===== src/rtl/rvfi_pc_chain_pkg.sv =====
// Shared types for the RVFI PC-chain continuity checker.
// Optional trap/interrupt exemption: RVFI_PC_CHAIN_TRAP_SKIP_EN.
package rvfi_pc_chain_pkg;

  typedef enum logic [1:0] {
    IDLE,
    COLLECT,
    DONE,
    FAIL
  } chain_state_e;

  localparam int DEPTH_MAX = 16;

  function automatic int idx_w(input int depth);
    return (depth > 1) ? $clog2(depth) : 1;
  endfunction

endpackage


===== src/rtl/rvfi_pc_chain_capture.sv =====
// Per-channel window match: offset, range check, slot select, duplicates.
// Trap/intr data is always routed; the top decides whether to keep it.
module rvfi_pc_chain_capture
  import rvfi_pc_chain_pkg::*;
#(
  parameter int XLEN  = 32,
  parameter int NRET  = 1,
  parameter int DEPTH = 4,
  parameter int IW    = idx_w(DEPTH)
) (
  input  logic                           en,
  input  logic [63:0]                    base,
  input  logic [DEPTH-1:0]               slot_vld,
  input  logic [NRET-1:0]                valid,
  input  logic [64*NRET-1:0]             order,
  input  logic [XLEN*NRET-1:0]           rdata,
  input  logic [XLEN*NRET-1:0]           wdata,
  input  logic [NRET-1:0]                trap,
  input  logic [NRET-1:0]                intr,
  output logic [DEPTH-1:0]               we,
  output logic [DEPTH-1:0][XLEN-1:0]     wr_rdata,
  output logic [DEPTH-1:0][XLEN-1:0]     wr_wdata,
  output logic [DEPTH-1:0]               wr_trap,
  output logic [DEPTH-1:0]               wr_intr,
  output logic                           dup,
  output logic [IW-1:0]                  dup_idx
);

  logic [NRET-1:0][63:0] off;
  logic [NRET-1:0]       inw;
  logic [DEPTH-1:0]      multi;
  logic [DEPTH-1:0]      dslot;

  always_comb begin
    we       = '0;
    multi    = '0;
    wr_rdata = '0;
    wr_wdata = '0;
    wr_trap  = '0;
    wr_intr  = '0;
    off      = '0;
    inw      = '0;
    for (int c = 0; c < NRET; c++) begin
      // Modulo-2^64 difference keeps windows across the wrap legal
      off[c] = order[64*c +: 64] - base;
      inw[c] = en && valid[c] && (off[c] < 64'(DEPTH));
      for (int s = 0; s < DEPTH; s++) begin
        if (inw[c] && off[c] == 64'(s)) begin
          multi[s]    = multi[s] | we[s];
          we[s]       = 1'b1;
          wr_rdata[s] = rdata[XLEN*c +: XLEN];
          wr_wdata[s] = wdata[XLEN*c +: XLEN];
          wr_trap[s]  = trap[c];
          wr_intr[s]  = intr[c];
        end
      end
    end
    dslot   = we & (slot_vld | multi);
    dup     = |dslot;
    dup_idx = '0;
    for (int s = DEPTH - 1; s >= 0; s--) begin
      if (dslot[s]) dup_idx = IW'(s);
    end
  end

endmodule


===== src/rtl/rvfi_pc_chain_check.sv =====
// Multi-retire PC-continuity checker over a window of DEPTH orders.
// Define RVFI_PC_CHAIN_TRAP_SKIP_EN to exempt pairs around traps/interrupts.
module rvfi_pc_chain_check
  import rvfi_pc_chain_pkg::*;
#(
  parameter int XLEN  = 32,
  parameter int NRET  = 1,
  parameter int DEPTH = 4
) (
  input  logic                       clock,
  input  logic                       reset,
  input  logic                       check,
  input  logic [63:0]                base_order,
  input  logic [NRET-1:0]            rvfi_valid,
  input  logic [64*NRET-1:0]         rvfi_order,
  input  logic [XLEN*NRET-1:0]       rvfi_pc_rdata,
  input  logic [XLEN*NRET-1:0]       rvfi_pc_wdata,
  input  logic [NRET-1:0]            rvfi_trap,
  input  logic [NRET-1:0]            rvfi_intr,
  output logic                       busy,
  output logic                       done,
  output logic                       err,
  output logic                       err_dup,
  output logic [$clog2(DEPTH)-1:0]   err_pair
);

  localparam int IW = $clog2(DEPTH);

  typedef struct packed {
    logic [XLEN-1:0] rdata;
    logic [XLEN-1:0] wdata;
`ifdef RVFI_PC_CHAIN_TRAP_SKIP_EN
    logic            trap;
    logic            intr;
`endif
  } slot_t;

  chain_state_e           state_q, state_d;
  logic [63:0]            base_q, base_d;
  logic [DEPTH-1:0]       sv_q, sv_d;
  slot_t [DEPTH-1:0]      slot_q, slot_d;
  logic [DEPTH-2:0]       chk_q, chk_d;
  logic                   busy_q, busy_d;
  logic                   done_q, done_d;
  logic                   err_q, err_d;
  logic                   dup_q, dup_d;
  logic [IW-1:0]          pair_q, pair_d;

  logic [DEPTH-1:0]            we;
  logic [DEPTH-1:0][XLEN-1:0]  wr_rdata, wr_wdata;
  logic [DEPTH-1:0]            wr_trap, wr_intr;
  logic                        dup;
  logic [IW-1:0]               dup_idx;
  logic [DEPTH-2:0]            rdy, mm;
  logic [IW-1:0]               mm_idx;

  rvfi_pc_chain_capture #(
    .XLEN (XLEN),
    .NRET (NRET),
    .DEPTH(DEPTH),
    .IW   (IW)
  ) u_capture (
    .en      (state_q == COLLECT),
    .base    (base_q),
    .slot_vld(sv_q),
    .valid   (rvfi_valid),
    .order   (rvfi_order),
    .rdata   (rvfi_pc_rdata),
    .wdata   (rvfi_pc_wdata),
    .trap    (rvfi_trap),
    .intr    (rvfi_intr),
    .we      (we),
    .wr_rdata(wr_rdata),
    .wr_wdata(wr_wdata),
    .wr_trap (wr_trap),
    .wr_intr (wr_intr),
    .dup     (dup),
    .dup_idx (dup_idx)
  );

`ifndef RVFI_PC_CHAIN_TRAP_SKIP_EN
  logic unused_flags;
  assign unused_flags = ^{wr_trap, wr_intr};
`endif

  // Pair compare works on registered slots, one cycle behind capture
  always_comb begin
    rdy    = '0;
    mm     = '0;
    mm_idx = '0;
    for (int k = 0; k < DEPTH - 1; k++) begin
      rdy[k] = sv_q[k] & sv_q[k+1] & ~chk_q[k];
      mm[k]  = rdy[k] && (slot_q[k].wdata != slot_q[k+1].rdata);
`ifdef RVFI_PC_CHAIN_TRAP_SKIP_EN
      if (slot_q[k].trap || slot_q[k+1].intr) mm[k] = 1'b0;
`endif
    end
    for (int k = DEPTH - 2; k >= 0; k--) begin
      if (mm[k]) mm_idx = IW'(k);
    end
  end

  always_comb begin
    state_d = state_q;
    base_d  = base_q;
    sv_d    = sv_q;
    slot_d  = slot_q;
    chk_d   = chk_q;
    busy_d  = busy_q;
    done_d  = done_q;
    err_d   = err_q;
    dup_d   = dup_q;
    pair_d  = pair_q;
    if (!check) begin
      state_d = IDLE;
      sv_d    = '0;
      chk_d   = '0;
      busy_d  = 1'b0;
      done_d  = 1'b0;
      err_d   = 1'b0;
      dup_d   = 1'b0;
      pair_d  = '0;
    end else begin
      unique case (state_q)
        IDLE: begin
          base_d  = base_order;
          state_d = COLLECT;
          busy_d  = 1'b1;
        end
        COLLECT: begin
          for (int s = 0; s < DEPTH; s++) begin
            if (we[s]) begin
              sv_d[s]         = 1'b1;
              slot_d[s].rdata = wr_rdata[s];
              slot_d[s].wdata = wr_wdata[s];
`ifdef RVFI_PC_CHAIN_TRAP_SKIP_EN
              slot_d[s].trap  = wr_trap[s];
              slot_d[s].intr  = wr_intr[s];
`endif
            end
          end
          chk_d = chk_q | rdy;
          if (dup) begin
            state_d = FAIL;
            busy_d  = 1'b0;
            err_d   = 1'b1;
            dup_d   = 1'b1;
            pair_d  = dup_idx;
          end else if (|mm) begin
            state_d = FAIL;
            busy_d  = 1'b0;
            err_d   = 1'b1;
            pair_d  = mm_idx;
          end else if (&sv_q && &(chk_q | rdy)) begin
            state_d = DONE;
            busy_d  = 1'b0;
            done_d  = 1'b1;
          end
        end
        default: ;
      endcase
    end
  end

  always_ff @(posedge clock or posedge reset) begin
    if (reset) begin
      state_q <= IDLE;
      base_q  <= '0;
      sv_q    <= '0;
      slot_q  <= '0;
      chk_q   <= '0;
      busy_q  <= 1'b0;
      done_q  <= 1'b0;
      err_q   <= 1'b0;
      dup_q   <= 1'b0;
      pair_q  <= '0;
    end else begin
      state_q <= state_d;
      base_q  <= base_d;
      sv_q    <= sv_d;
      slot_q  <= slot_d;
      chk_q   <= chk_d;
      busy_q  <= busy_d;
      done_q  <= done_d;
      err_q   <= err_d;
      dup_q   <= dup_d;
      pair_q  <= pair_d;
    end
  end

  assign busy     = busy_q;
  assign done     = done_q;
  assign err      = err_q;
  assign err_dup  = dup_q;
  assign err_pair = pair_q;

`ifdef FORMAL
  always @(posedge clock) begin
    if (!reset) assert (!err_q);
  end
  if (NRET > 1) begin : g_uniq
    for (genvar i = 0; i < NRET; i++) begin : g_i
      for (genvar j = i + 1; j < NRET; j++) begin : g_j
        always_comb assume (!(rvfi_valid[i] && rvfi_valid[j]) ||
          rvfi_order[64*i +: 64] != rvfi_order[64*j +: 64]);
      end
    end
  end
`endif

endmodule


===== config.mk =====
export PLATFORM = ihp-sg13g2
export DESIGN_NAME = rvfi_pc_chain_check
export DESIGN_NICKNAME = d
export VERILOG_FILES = /design/src/rtl/rvfi_pc_chain_pkg.sv /design/src/rtl/rvfi_pc_chain_capture.sv /design/src/rtl/rvfi_pc_chain_check.sv
export SDC_FILE = /design/constraint.sdc
export NUM_CORES = 1
export LEC_CHECK = 0
export BUFFER_PORTS_ARGS = -buffer_cell sg13g2_buf_4
export CORE_UTILIZATION = 60
export DETAILED_ROUTE_END_ITERATION = 7
export GPL_TIMING_DRIVEN = 1
export MAX_ROUTING_LAYER = Metal4
export PLACE_DENSITY_LB_ADDON = 0.08
export SYNTH_ARGS = -nofsm -noshare
export SYNTH_HDL_FRONTEND = slang
export SYNTH_SLANG_ARGS = --single-unit
export TNS_END_PERCENT = 30

===== constraint.sdc =====
create_clock -name clock -period 7.37 [get_ports clock]
set_input_delay 1.8425 -clock clock [delete_from_list [all_inputs] [get_ports clock]]
set_output_delay 1.8425 -clock clock [all_outputs]
set_load 0.05 [all_outputs]

* Yosys cells after proc, flatten, opt, wreduce, memory -nomap -nowiden
Cells that the tools add are included.
Storage, ports and cells: flip-flop bits (word level) 271, logic and storage cells 130, input port bits 198
Operators by class: bitwise logic cells 11, multiplexer cells 51, order comparisons 1, add/sub/neg operators 1, reduce and logical (&&, ||, !) cells 29, equality and inequality tests 19
Operators with widths (count):
- two-way mux 32 bit | 6
- == test 64 x 2 -> 1 bit, second input constant | 2
- != test 32 bit | 3
- == test 64 x 1 -> 1 bit, second input constant | 1
- logical NOT 64 bit | 1
- < comparator 64 x 3 -> 1 bit, second input constant | 1
- subtractor 64 bit | 1
- two-way mux 2 bit | 15
- two-way mux 1 bit | 24
- AND reduction 2 bit | 8
- AND reduction 3 bit | 5
- != test 2 x 1 -> 1 bit, second input constant | 7
- logical AND 1 bit | 10
- two-way mux 4 bit | 2
- AND reduction 4 bit | 2
- AND 1 bit | 6
- two-way mux 3 bit | 2
- != test 3 x 1 -> 1 bit, second input constant | 2
- != test 5 bit, second input constant | 1
- AND 4 bit | 1
- != test 2 bit, second input constant | 2
- case mux 2 bit (2 select lines) | 1
- OR reduction 4 bit | 1
- NOT 1 bit | 3
- other kinds (5) | 5

* Depth between registers and ports, before layout
Gate-level depths: netlist (run 1).
depth after elaboration 13, gate-level depth with buffers 25, gate-level depth less buffers 15

* Modules after synthesis
Synthesis (run 1) repeated with hierarchy kept, for this count alone.
Second synthesis, totals: cells, all modules 2380, area total of the unflattened synthesis 38981.3 µm²
By module, submodules not included:
- rvfi_pc_chain_check | cells an instance 759, instances 1, sequential area each 13276.0 µm², area an instance 21299.2 µm²
- rvfi_pc_chain_capture | cells an instance 1621, instances 1, sequential area each 0.0 µm², area an instance 17682.1 µm²

* Worst setup path after synthesis (run 1)
OpenSTA, ideal clock, no wires.
path kind input-to-reg, from in rvfi_order[0], to reg slot_q[160] in the netlist's numbering, stages on the path 25, arrival time 4.516 ns, path buffers 10, required time 7.248 ns, library setup time 0.122 ns, path slack 2.732 ns, cell sequence buf_4 > nor2b_2 > buf_8 > a221oi_1 > or3_2 > and4_1 > o21ai_1 > buf_4 > a221oi_1 > buf_8 > a221oi_1 > buf_4 > or3_1 > a22oi_1 > and4_1 > and4_1 > buf_2 > nand4_1 > buf_4 > nor2_2 > and3_2 > buf_8 > buf_16 > buf_16 > mux2_1
Between the ends: cells in the longest elaborated chain, start to end 6
Ends and longest elaborated chain:
- start, declared | line rvfi_pc_chain_check.sv:15 | input logic [64*NRET-1:0] rvfi_order,
- subtractor 64 bit (*) | line rvfi_pc_chain_capture.sv:45 | off[c] = order[64*c +: 64] - base;
- < comparator 64 x 3 -> 1 bit | line rvfi_pc_chain_capture.sv:46 | inw[c] = en && valid[c] && (off[c] < 64'(DEPTH));
- logical AND 1 bit | line rvfi_pc_chain_capture.sv:46
- logical AND 1 bit (*) | line rvfi_pc_chain_capture.sv:48 | if (inw[c] && off[c] == 64'(s)) begin
- two-way mux 1 bit | line rvfi_pc_chain_capture.sv:48
- AND reduction 3 bit (no source line)
- end signal, assigned | line rvfi_pc_chain_check.sv:181 | slot_q <= slot_d;
- end, declared | line rvfi_pc_chain_check.sv:41 | slot_t [DEPTH-1:0] slot_q, slot_d;
Mark *: on every way between the ends. The rest lies on a longest branch, timed or not. A chain may end at the register's enable or synchronous reset.

* Final worst setup path (run 1)
from in rvfi_order[8], to reg slot_q[89] in the netlist's numbering
Same word-level chain as after synthesis.

==> results.json, run 1 <==
{
  "grt_antenna_before_repair": 0,
  "dieWidth_um": 265,
  "postCtsSetupBuffers": 0,
  "grt_pass1_wl_um": 99300,
  "slew_headroom": 0.758,
  "drt-total-wl_um": 65200,
  "tightest_slew_ns": 0.608,
  "routedWlPerCell_um": 32.4,
  "crit_fanout": 8,
  "irDropWorstVdd_v": 0.00307,
  "critPathCaptureType": "flop",
  "fin_nets": 2204,
  "drt_iter0_markers": 712,
  "period_share": 0.780,
  "cts_made_buffers": 43,
  "ys_warn_count": 1,
  "r2r-start": "base_q[8]",
  "grt_start_max_net_pins": 9,
  "grt_usage": 0.166,
  "cts.clk_slew.worst_paths_ns": 0.03,
  "setup_tns_ns": 0,
  "drive_above_1_share": 0.138,
  "rows": 60,
  "maxCapViolCount": 0,
  "worst-setup-path-type": "primary input to flop",
  "wl_metal2_um": 30800,
  "core_um2": 52100,
  "comb_power_share": 0.158,
  "synth_seq_cells": 271,
  "crit_path_start_kind": "primary input",
  "clock_latency_ns": 0.31,
  "min_from": "chk_q[1]",
  "h-tree-depth": 3,
  "cts_tree": "done",
  "cts.sinks": 271,
  "clk_path_buf_depth": 3,
  "hpwlAfterDp_um": 53400,
  "portBuffers": 201,
  "clkPwrFrac": 0.325,
  "p_sw_frac": 0.211,
  "cts_resized": 0,
  "intPower_mw": 3.20,
  "metal4_length_um": 1660,
  "max_freq_ghz": 0.174,
  "syn_to_final_growth_pct": 10.8,
  "syn-instance-count": 1863,
  "yosysSeqAreaShare": 0.417,
  "finClkSkew_ns": 0.0154,
  "fp.dieH_um": 265,
  "hold_viol": 0,
  "wl_metal3_um": 32800,
  "syn-num-nets": 2061,
  "start_util": 0.610,
  "cellPowerDensity_nw_per_um2": 115,
  "first_pass_iters": 5,
  "grt_pass1_vias": 14200,
  "pin_count": 204,
  "rrSetupSlack_ns": 2.95,
  "antenna_cells_inserted": 0,
  "rsz0062_at_grt": "false",
  "num_tap_cells": 0,
  "postLayoutCoreUtil": 0.676,
  "cp.required_ns": 7.55,
  "ys.flop_type": "dfrbpq_1",
  "dieArea_um2": 70300,
  "crit_start": "rvfi_order[8]",
  "outcome": "finished, final reports clean",
  "setup_viol": 0,
  "arrival_ns": 5.93,
  "seq_power_share": 0.517,
  "netlist_area_um2": 31800,
  "leakagePower_nw": 1320,
  "routed_via_density": 6.67,
  "dr_total_vias": 13400,
  "ctsHoldBuffers": 0,
  "drv_slew": 0,
  "fanout_violations": 0,
  "n_fill_cell": 2402,
  "avgSynthCellArea_um2": 17.1,
  "yosys.cell_types.count": 39,
  "drcViolationCount": 0,
  "ant_nets": 0,
  "fin_crit_ns": 5.75,
  "root_buffer": "buf_8",
  "gp_congestion": 0.681,
  "hold_class": "flop to flop",
  "p_switching_uw": 858,
  "grt-ovfl-total": 0
}
[registers in the layout (all words and copies together), names as in the netlist]
signal	flops
base_q	64
err	1
err_dup	1
slot_q	192
done	1
state_q	2
err_pair	2
sv_q	4
chk_q	3
busy	1
[worst max-delay path, cell delays in order]
cell      delay, ns
buf_4          0.07
xor2_1         0.16
or2_1          0.20
nor3_2         0.12
and4_1         0.18
o21ai_1        0.16
a221oi_1       0.55
a221oi_1       0.35
or3_1          0.21
a22oi_1        0.10
and4_1         0.19
and4_1         0.21
nand4_1        0.40
nor3_2         0.30
buf_2          0.24
buf_2          0.16
buf_1          0.25
mux2_1         0.22
[cell type report]
cell class,count,area (um^2),share of cell area
clock inverter,1,5.44,0.000154
sequential,271,13300,0.377
multi-input combinational,1320,15900,0.452
timing repair buffer,290,3570,0.101
clock buffer,49,2030,0.0575
inverter,80,435,0.0124
[final timing paths]
check / to / depth (start not counted)
min in group asynchronous: base_q[62] / 2
worst max register to register: slot_q[89] / 17
worst min-delay path: chk_q[1] / 2
worst max-delay path: slot_q[89] / 18
worst min register to register: chk_q[1] / 2
max in group asynchronous: slot_q[228] / 8
[cells in the mapped netlist, types with 2 or more instances]
cell      number  share of area
a221oi_1      49          0.022
nor4_2         3         0.0021
buf_4         24          0.011
nor2b_1       69          0.020
buf_8         17          0.013
a22oi_1       19         0.0065
dfrbpq_1     271           0.42
nand2b_1      81          0.023
and4_1        13         0.0059
a21o_1        26          0.010
nand2_1       89          0.020
buf_2         45          0.013
or2_1         15         0.0043
nor3_2        10         0.0051
or4_1          6         0.0027
buf_1        100          0.023
nor2_1       110          0.025
mux2_1       273           0.16
buf_16         6         0.0086
or3_1         10         0.0040
nor4_1        40          0.014
o21ai_1       98          0.028
inv_1         80          0.014
nor3_1        34         0.0097
nand2b_2       2        0.00091
and3_1         9         0.0036
a21oi_1       84          0.024
nand4_1       28         0.0096
and2_1        22         0.0063
xor2_1        96          0.044
xnor2_1       78          0.036
nor2_2         2        0.00068
and3_2         2        0.00080
nand3b_1      14         0.0056
nor2b_2        3         0.0012
nand3_1       32         0.0091
[per-layer routing]
metal	vias up	part of all wire	global-route usage
Metal1	6881	-	-
Metal2	6309	0.47	0.263
Metal3	223	0.50	0.218
Metal4	0	0.026	0.00354
Metal5	-	0	-
[cells in the final DEF (no fill, tap or decap), types with 10 or more instances in the layout]
master and n:
nand4_1 28, nor3_1 34, o21ai_1 98, a21o_1 26, nand2b_1 81, a22oi_1 19, nand3b_1 14, inv_1 81
dfrbpq_1 271, nor4_1 40, nand3_1 32, nor2_1 110, xor2_1 96, or3_1 10, buf_16 40, buf_4 201
a221oi_1 49, buf_1 87, xnor2_1 78, and4_1 13, nor3_2 10, a21oi_1 84, mux2_1 273, nor2b_1 69
or2_1 15, nand2_1 89, and2_1 22
[cell families (layout without fill, tap and decap cells)]
kind of cell | after synthesis | in the layout | synth area share
muxes | 273 | 273 | 0.156
buffers and inverters | 272 | 420 | 0.0815
AOI/OAI and AO/OA | 277 | 277 | 0.0916
and+or+nand+nor | 596 | 596 | 0.174
DFF | 271 | 271 | 0.417
xor gates and xnor gates | 174 | 174 | 0.0794
[per-stage QoR]
step	instance area [um^2]	cells	setup WS (ns)	hold WS, ns	power, mW
after floorplan	31800	1863	0.744	0.259	2.61
after global placement	33200	1961	1.31	0.268	2.73
after detailed placement	33200	1961	1.30	0.282	2.74
after CTS	35200	2011	1.64	0.290	4.05
after global routing	35200	2011	1.26	0.305	4.18
final	35200	2011	1.62	0.286	4.06
[power by group through the flow]
stage | combinational [mW] | sequential (mW) | clock [mW]
2_1_floorplan | 0.510 | 2.10 | 0
3_3_place_gp | 0.616 | 2.11 | 0
3_5_place_dp | 0.625 | 2.11 | 0
4_1_cts | 0.629 | 2.10 | 1.32
5_1_grt | 0.700 | 2.11 | 1.38
6_report | 0.640 | 2.10 | 1.32
No activity file was read; power rests on OpenSTA's default activity.
==> inputs of run 2 (changes only) <==
--- a/config.mk
+++ b/config.mk
@@ -6,7 +6,7 @@
 export NUM_CORES = 1
 export LEC_CHECK = 0
 export BUFFER_PORTS_ARGS = -buffer_cell sg13g2_buf_4
-export CORE_UTILIZATION = 60
+export CORE_UTILIZATION = 54
 export DETAILED_ROUTE_END_ITERATION = 7
 export GPL_TIMING_DRIVEN = 1
 export MAX_ROUTING_LAYER = Metal4
==> constraint.sdc (replaced) <==
create_clock -name clock -period 5.1 [get_ports clock]
set_input_delay 1.275 -clock clock [delete_from_list [all_inputs] [get_ports clock]]
set_output_delay 1.275 -clock clock [all_outputs]
set_load 0.05 [all_outputs]
==> results.json, run 2 (same netlist as run 1, synthesis figures left out) <==
{
  "outcome": "finished, final reports clean",
  "ant_nets": 0,
  "antenna_cells_inserted": 0,
  "drcViolationCount": 0,
  "design_area_um2": 35500,
  "cts_tree": "done",
  "max_freq_ghz": 0.217,
  "fanout_violations": 0,
  "wl_metal3_um": 33300,
  "irDropWorstVdd_v": 0.00337,
  "top_regs": "slot_q: 192 flops, base_q: 64 flops, sv_q: 4 flops",
  "cts.clk_slew.worst_paths_ns": 0.03,
  "cts_resized": 0,
  "cellPowerDensity_nw_per_um2": 166,
  "cts_made_buffers": 43,
  "crit_path_start_kind": "primary input",
  "h-tree-depth": 3,
  "clock_latency_ns": 0.31,
  "fin_nets": 2223,
  "top_register": "slot_q",
  "arrival_ns": 4.79,
  "hpwlAfterDp_um": 54100,
  "slew_headroom": 0.796,
  "postCtsSetupBuffers": 0,
  "placed_area_um2": 33500,
  "num_tap_cells": 0,
  "drive_above_1_share": 0.148,
  "maxCapViolCount": 0,
  "hold_viol": 0,
  "hold_class": "flop to flop",
  "portBuffers": 201,
  "dr_total_vias": 13400,
  "metal4_length_um": 1260,
  "slowest_delay_ns": 0.32,
  "cp.required_ns": 5.28,
  "routed_via_density": 6.59,
  "largest_reg_flops": 192,
  "worstPathCellList": "buf_4, xor2_1, nor3_1, o21ai_1, a221oi_1, or3_1, a221oi_1, buf_1, a21oi_1, a22oi_1, o21ai_1, a221oi_1, and4_1, nand4_1, buf_1, nor3_2, buf_4, buf_1, mux2_1",
  "grt_antenna_before_repair": 0,
  "dieArea_um2": 77100,
  "wl_metal2_um": 31800,
  "grt_usage": 0.155,
  "tightest_slew_ns": 0.512,
  "finClkSkew_ns": 0.0169,
  "grt-ovfl-total": 0,
  "drv_slew": 0,
  "core_um2": 57700,
  "fp.dieH_um": 278,
  "syn_to_final_growth_pct": 11.7,
  "drt-total-wl_um": 66400,
  "worst-setup-path-type": "primary input to flop",
  "routedWlPerCell_um": 32.7,
  "drt_iter0_markers": 699,
  "dieWidth_um": 278,
  "crit_fanout": 8,
  "clk_path_buf_depth": 3,
  "critPathCaptureType": "flop",
  "fin_crit_ns": 4.61,
  "root_buffer": "buf_8",
  "grt_pass1_vias": 14500,
  "gp_congestion": 0.672,
  "crit_slowest_cell": "a221oi_1",
  "first_pass_iters": 5,
  "rrSetupSlack_ns": 1.23,
  "period_share": 0.903,
  "grt_pass1_wl_um": 101000,
  "leakagePower_nw": 1640,
  "grt_start_max_net_pins": 9,
  "ctsHoldBuffers": 0,
  "pin_count": 204,
  "rsz0062_at_grt": "false",
  "start_util": 0.551,
  "final_common_cell": "mux2_1",
  "final_cell_mix": "mux2_1, dfrbpq_1, buf_4, nor2_1, o21ai_1",
  "cts.sinks": 271,
  "setup_viol": 0,
  "rows": 63,
  "setup_tns_ns": 0
}
==> run 2: changes by cell type in the layout (fill, tap and decap cells not counted), sizes merged <==
cell / previous run / this run
buf: 339 / 358
==> run 2: routing by layer <==
| metal | global-route usage | vias to the layer above | share of wire |
|---|---|---|---|
| Metal3 | 0.203 | 199 | 0.50 |
| Metal2 | 0.248 | 6252 | 0.48 |
| Metal1 | - | 6920 | - |
| Metal4 | 0.00128 | 0 | 0.019 |
| Metal5 | - | - | 0 |
==> run 2: where the power goes <==
group / total [mW] / switching [mW] / internal (mW)
sequential: 3.03 / 0.0722 / 2.96
clock: 1.92 / 0.651 / 1.26
combinational: 0.932 / 0.525 / 0.407
total: 5.88 / 1.25 / 4.63
==> run 2: stage by stage <==
stage / hold WS [ns] / power [mW] / instances / utilization / worst slack [ns]
finish: 0.292 / 5.88 / 2030 / 0.615 / 0.493
global placement: 0.269 / 3.96 / 1980 / 0.580 / 0.279
global route: 0.307 / 6.07 / 2030 / 0.615 / 0.292
floorplan: 0.259 / 3.75 / 1863 / - / 1.03
CTS: 0.290 / 5.87 / 2030 / 0.615 / 0.572
detailed placement: 0.283 / 3.97 / 1980 / 0.580 / 0.244
==> run 2: layout make-up <==
| class | instances | area [um^2] |
|---|---|---|
| Fill cell | 2905 | 22200 |
| Multi-Input combinational cell | 1320 | 15900 |
| Sequential cell | 271 | 13300 |
| Timing Repair Buffer | 309 | 3840 |
| Clock buffer | 49 | 2030 |
| Inverter | 80 | 437 |
| Clock inverter | 1 | 5.44 |
==> run 2: critical path, delay by kind of cell <==
| family | cells | cell delay (ns) |
|---|---|---|
| mux | 1 | 0.18 |
| compound gates | 7 | 1.18 |
| simple gates | 5 | 1.03 |
| xor+xnor | 1 | 0.26 |
| buf+inv | 5 | 0.86 |
==> run 2: path summary, 6_finish.rpt <==
| check | cells past startpoint | to | from |
|---|---|---|---|
| worst max-delay path | 19 | slot_q[93] | rvfi_order[17] |
| worst min-delay path | 2 | chk_q[1] | chk_q[1] |
| worst max register to register | 18 | slot_q[93] | base_q[17] |
| worst min register to register | 2 | chk_q[1] | chk_q[1] |
| max in group asynchronous | 7 | slot_q[134] | reset |
| min in group asynchronous | 2 | base_q[38] | reset |
==> inputs of run 3 (changes only) <==
--- a/config.mk
+++ b/config.mk
@@ -6,11 +6,12 @@
 export NUM_CORES = 1
 export LEC_CHECK = 0
 export BUFFER_PORTS_ARGS = -buffer_cell sg13g2_buf_4
+export CORE_MARGIN = 30
 export CORE_UTILIZATION = 54
 export DETAILED_ROUTE_END_ITERATION = 7
 export GPL_TIMING_DRIVEN = 1
 export MAX_ROUTING_LAYER = Metal4
-export PLACE_DENSITY_LB_ADDON = 0.08
+export PLACE_DENSITY = 0.89
 export SYNTH_ARGS = -nofsm -noshare
 export SYNTH_HDL_FRONTEND = slang
 export SYNTH_SLANG_ARGS = --single-unit
==> results.json, run 3 (same netlist as run 1, synthesis figures left out) <==
{
  "pin_count": 204,
  "gp_congestion": 0.684,
  "drv_slew": 0,
  "top_register": "slot_q",
  "crit_fanout": 8,
  "largest_reg_flops": 192,
  "layoutNonFillerInstCount": 2021,
  "critPathCaptureType": "flop",
  "worst-setup-path-type": "primary input to flop",
  "cts_made_buffers": 43,
  "start_util": 0.542,
  "cts.clk_slew.worst_paths_ns": 0.03,
  "cts_resized": 0,
  "slowest_delay_ns": 0.44,
  "grt_pass1_vias": 14400,
  "dieArea_um2": 91600,
  "rsz0062_at_grt": "false",
  "clk_path_buf_depth": 3,
  "outcome": "finished, final reports clean",
  "hpwlAfterDp_um": 58300,
  "drive_above_1_share": 0.148,
  "grt-ovfl-total": 0,
  "routed_via_density": 7.25,
  "cts.sinks": 271,
  "slew_headroom": 0.812,
  "fin_nets": 2214,
  "ant_nets": 0,
  "final_cell_mix": "mux2_1, dfrbpq_1, buf_4, nor2_1, o21ai_1",
  "hold_viol": 0,
  "ctsHoldBuffers": 0,
  "grt_usage": 0.142,
  "grt_start_max_net_pins": 9,
  "critPathBufInv": 5,
  "worstPathCellList": "buf_4, nor2b_1, buf_1, a21o_1, a221oi_1, nor2_1, nor3_1, a221oi_1, a221oi_1, mux2_1, nor2b_1, and4_1, and4_1, nand4_1, buf_1, nor2_2, and3_2, buf_2, buf_2, mux2_1",
  "fin_crit_ns": 4.52,
  "finClkSkew_ns": 0.0183,
  "irDropWorstVdd_v": 0.00480,
  "drt-total-wl_um": 75100,
  "hold_class": "flop to flop",
  "leakagePower_nw": 1740,
  "num_tap_cells": 0,
  "core_um2": 58600,
  "cts_tree": "done",
  "rows": 64,
  "postCtsSetupBuffers": 0,
  "portBuffers": 201,
  "crit_slowest_cell": "a221oi_1",
  "setup_viol": 0,
  "drt_iter0_markers": 1061,
  "dieWidth_um": 303,
  "maxCapViolCount": 0,
  "cp.required_ns": 5.29,
  "final_common_cell": "mux2_1",
  "dr_total_vias": 14600,
  "arrival_ns": 4.71,
  "cellPowerDensity_nw_per_um2": 166,
  "antenna_cells_inserted": 0,
  "period_share": 0.887,
  "clock_latency_ns": 0.32,
  "drcViolationCount": 0,
  "routedWlPerCell_um": 37.2,
  "top_regs": "slot_q: 192 flops, base_q: 64 flops, sv_q: 4 flops",
  "fp.dieH_um": 303,
  "path_common_cell": "a221oi_1",
  "first_pass_iters": 5,
  "syn_to_final_growth_pct": 11.4,
  "setup_tns_ns": 0,
  "fanout_violations": 0,
  "cp_top_family": "simple AND/OR/NAND/NOR gates",
  "tightest_slew_ns": 0.473,
  "h-tree-depth": 3,
  "grt_pass1_wl_um": 110000,
  "dp_cells": 1971,
  "crit_path_start_kind": "primary input",
  "max_freq_ghz": 0.221,
  "grt_antenna_before_repair": 0,
  "root_buffer": "buf_8"
}
run 3: metrics by stage:
step	utilization	hold WS (ns)	total power, mW	setup WS, ns	area, um^2
floorplan	-	0.259	3.75	1.03	31800
global placement	0.570	0.273	3.92	0.469	33400
detailed placement	0.570	0.276	3.95	0.346	33400
CTS	0.604	0.278	5.87	0.663	35400
global route	0.604	0.295	6.04	0.371	35400
finish	0.604	0.279	5.89	0.578	35400
run 3: area by class of cell:
cell class	instances	area [um^2]
Sequential cell	271	13300
Fill cell	2790	23200
Inverter	80	437
Clock buffer	49	2030
Multi-Input combinational cell	1320	15900
Timing Repair Buffer	300	3750
Clock inverter	1	5.44
run 3: path summary, 6_finish.rpt:
check                               startpoint     endpoint  slack, ns  cells past startpoint
max in group asynchronous                reset    slot_q[4]       2.51                      7
worst max register to register      base_q[14]  slot_q[156]       1.31                     18
worst min-delay path                  chk_q[1]     chk_q[1]       0.28                      2
worst min register to register        chk_q[1]     chk_q[1]       0.28                      2
worst max-delay path            rvfi_order[21]  slot_q[156]       0.58                     20
min in group asynchronous                reset   base_q[43]       1.23                      2
run 3: worst register-to-register path, stage delays in order (launching register included):
cell and delay [ns]:
dfrbpq_1 0.26, xor2_1 0.25, nand2b_2 0.19, nor4_2 0.23
and2_1 0.18, nor2b_2 0.13, a221oi_1 0.12, a221oi_1 0.44
nor3_2 0.11, or3_1 0.18, a221oi_1 0.16, and4_1 0.25
nand4_1 0.14, buf_1 0.18, nor2_2 0.08, and3_2 0.21
buf_2 0.16, buf_2 0.20, mux2_1 0.22
run 3: layer usage:
layer / wire [um] / global-route usage
Metal2: 40400 / 0.272
Metal3: 29700 / 0.143
Metal4: 5030 / 0.00972
Metal5: 0 / -
run 3: power breakdown:
group / total, mW / switching (mW) / internal (mW)
registers: 3.03 / 0.0733 / 2.96
logic: 0.925 / 0.521 / 0.404
clock network: 1.94 / 0.670 / 1.26
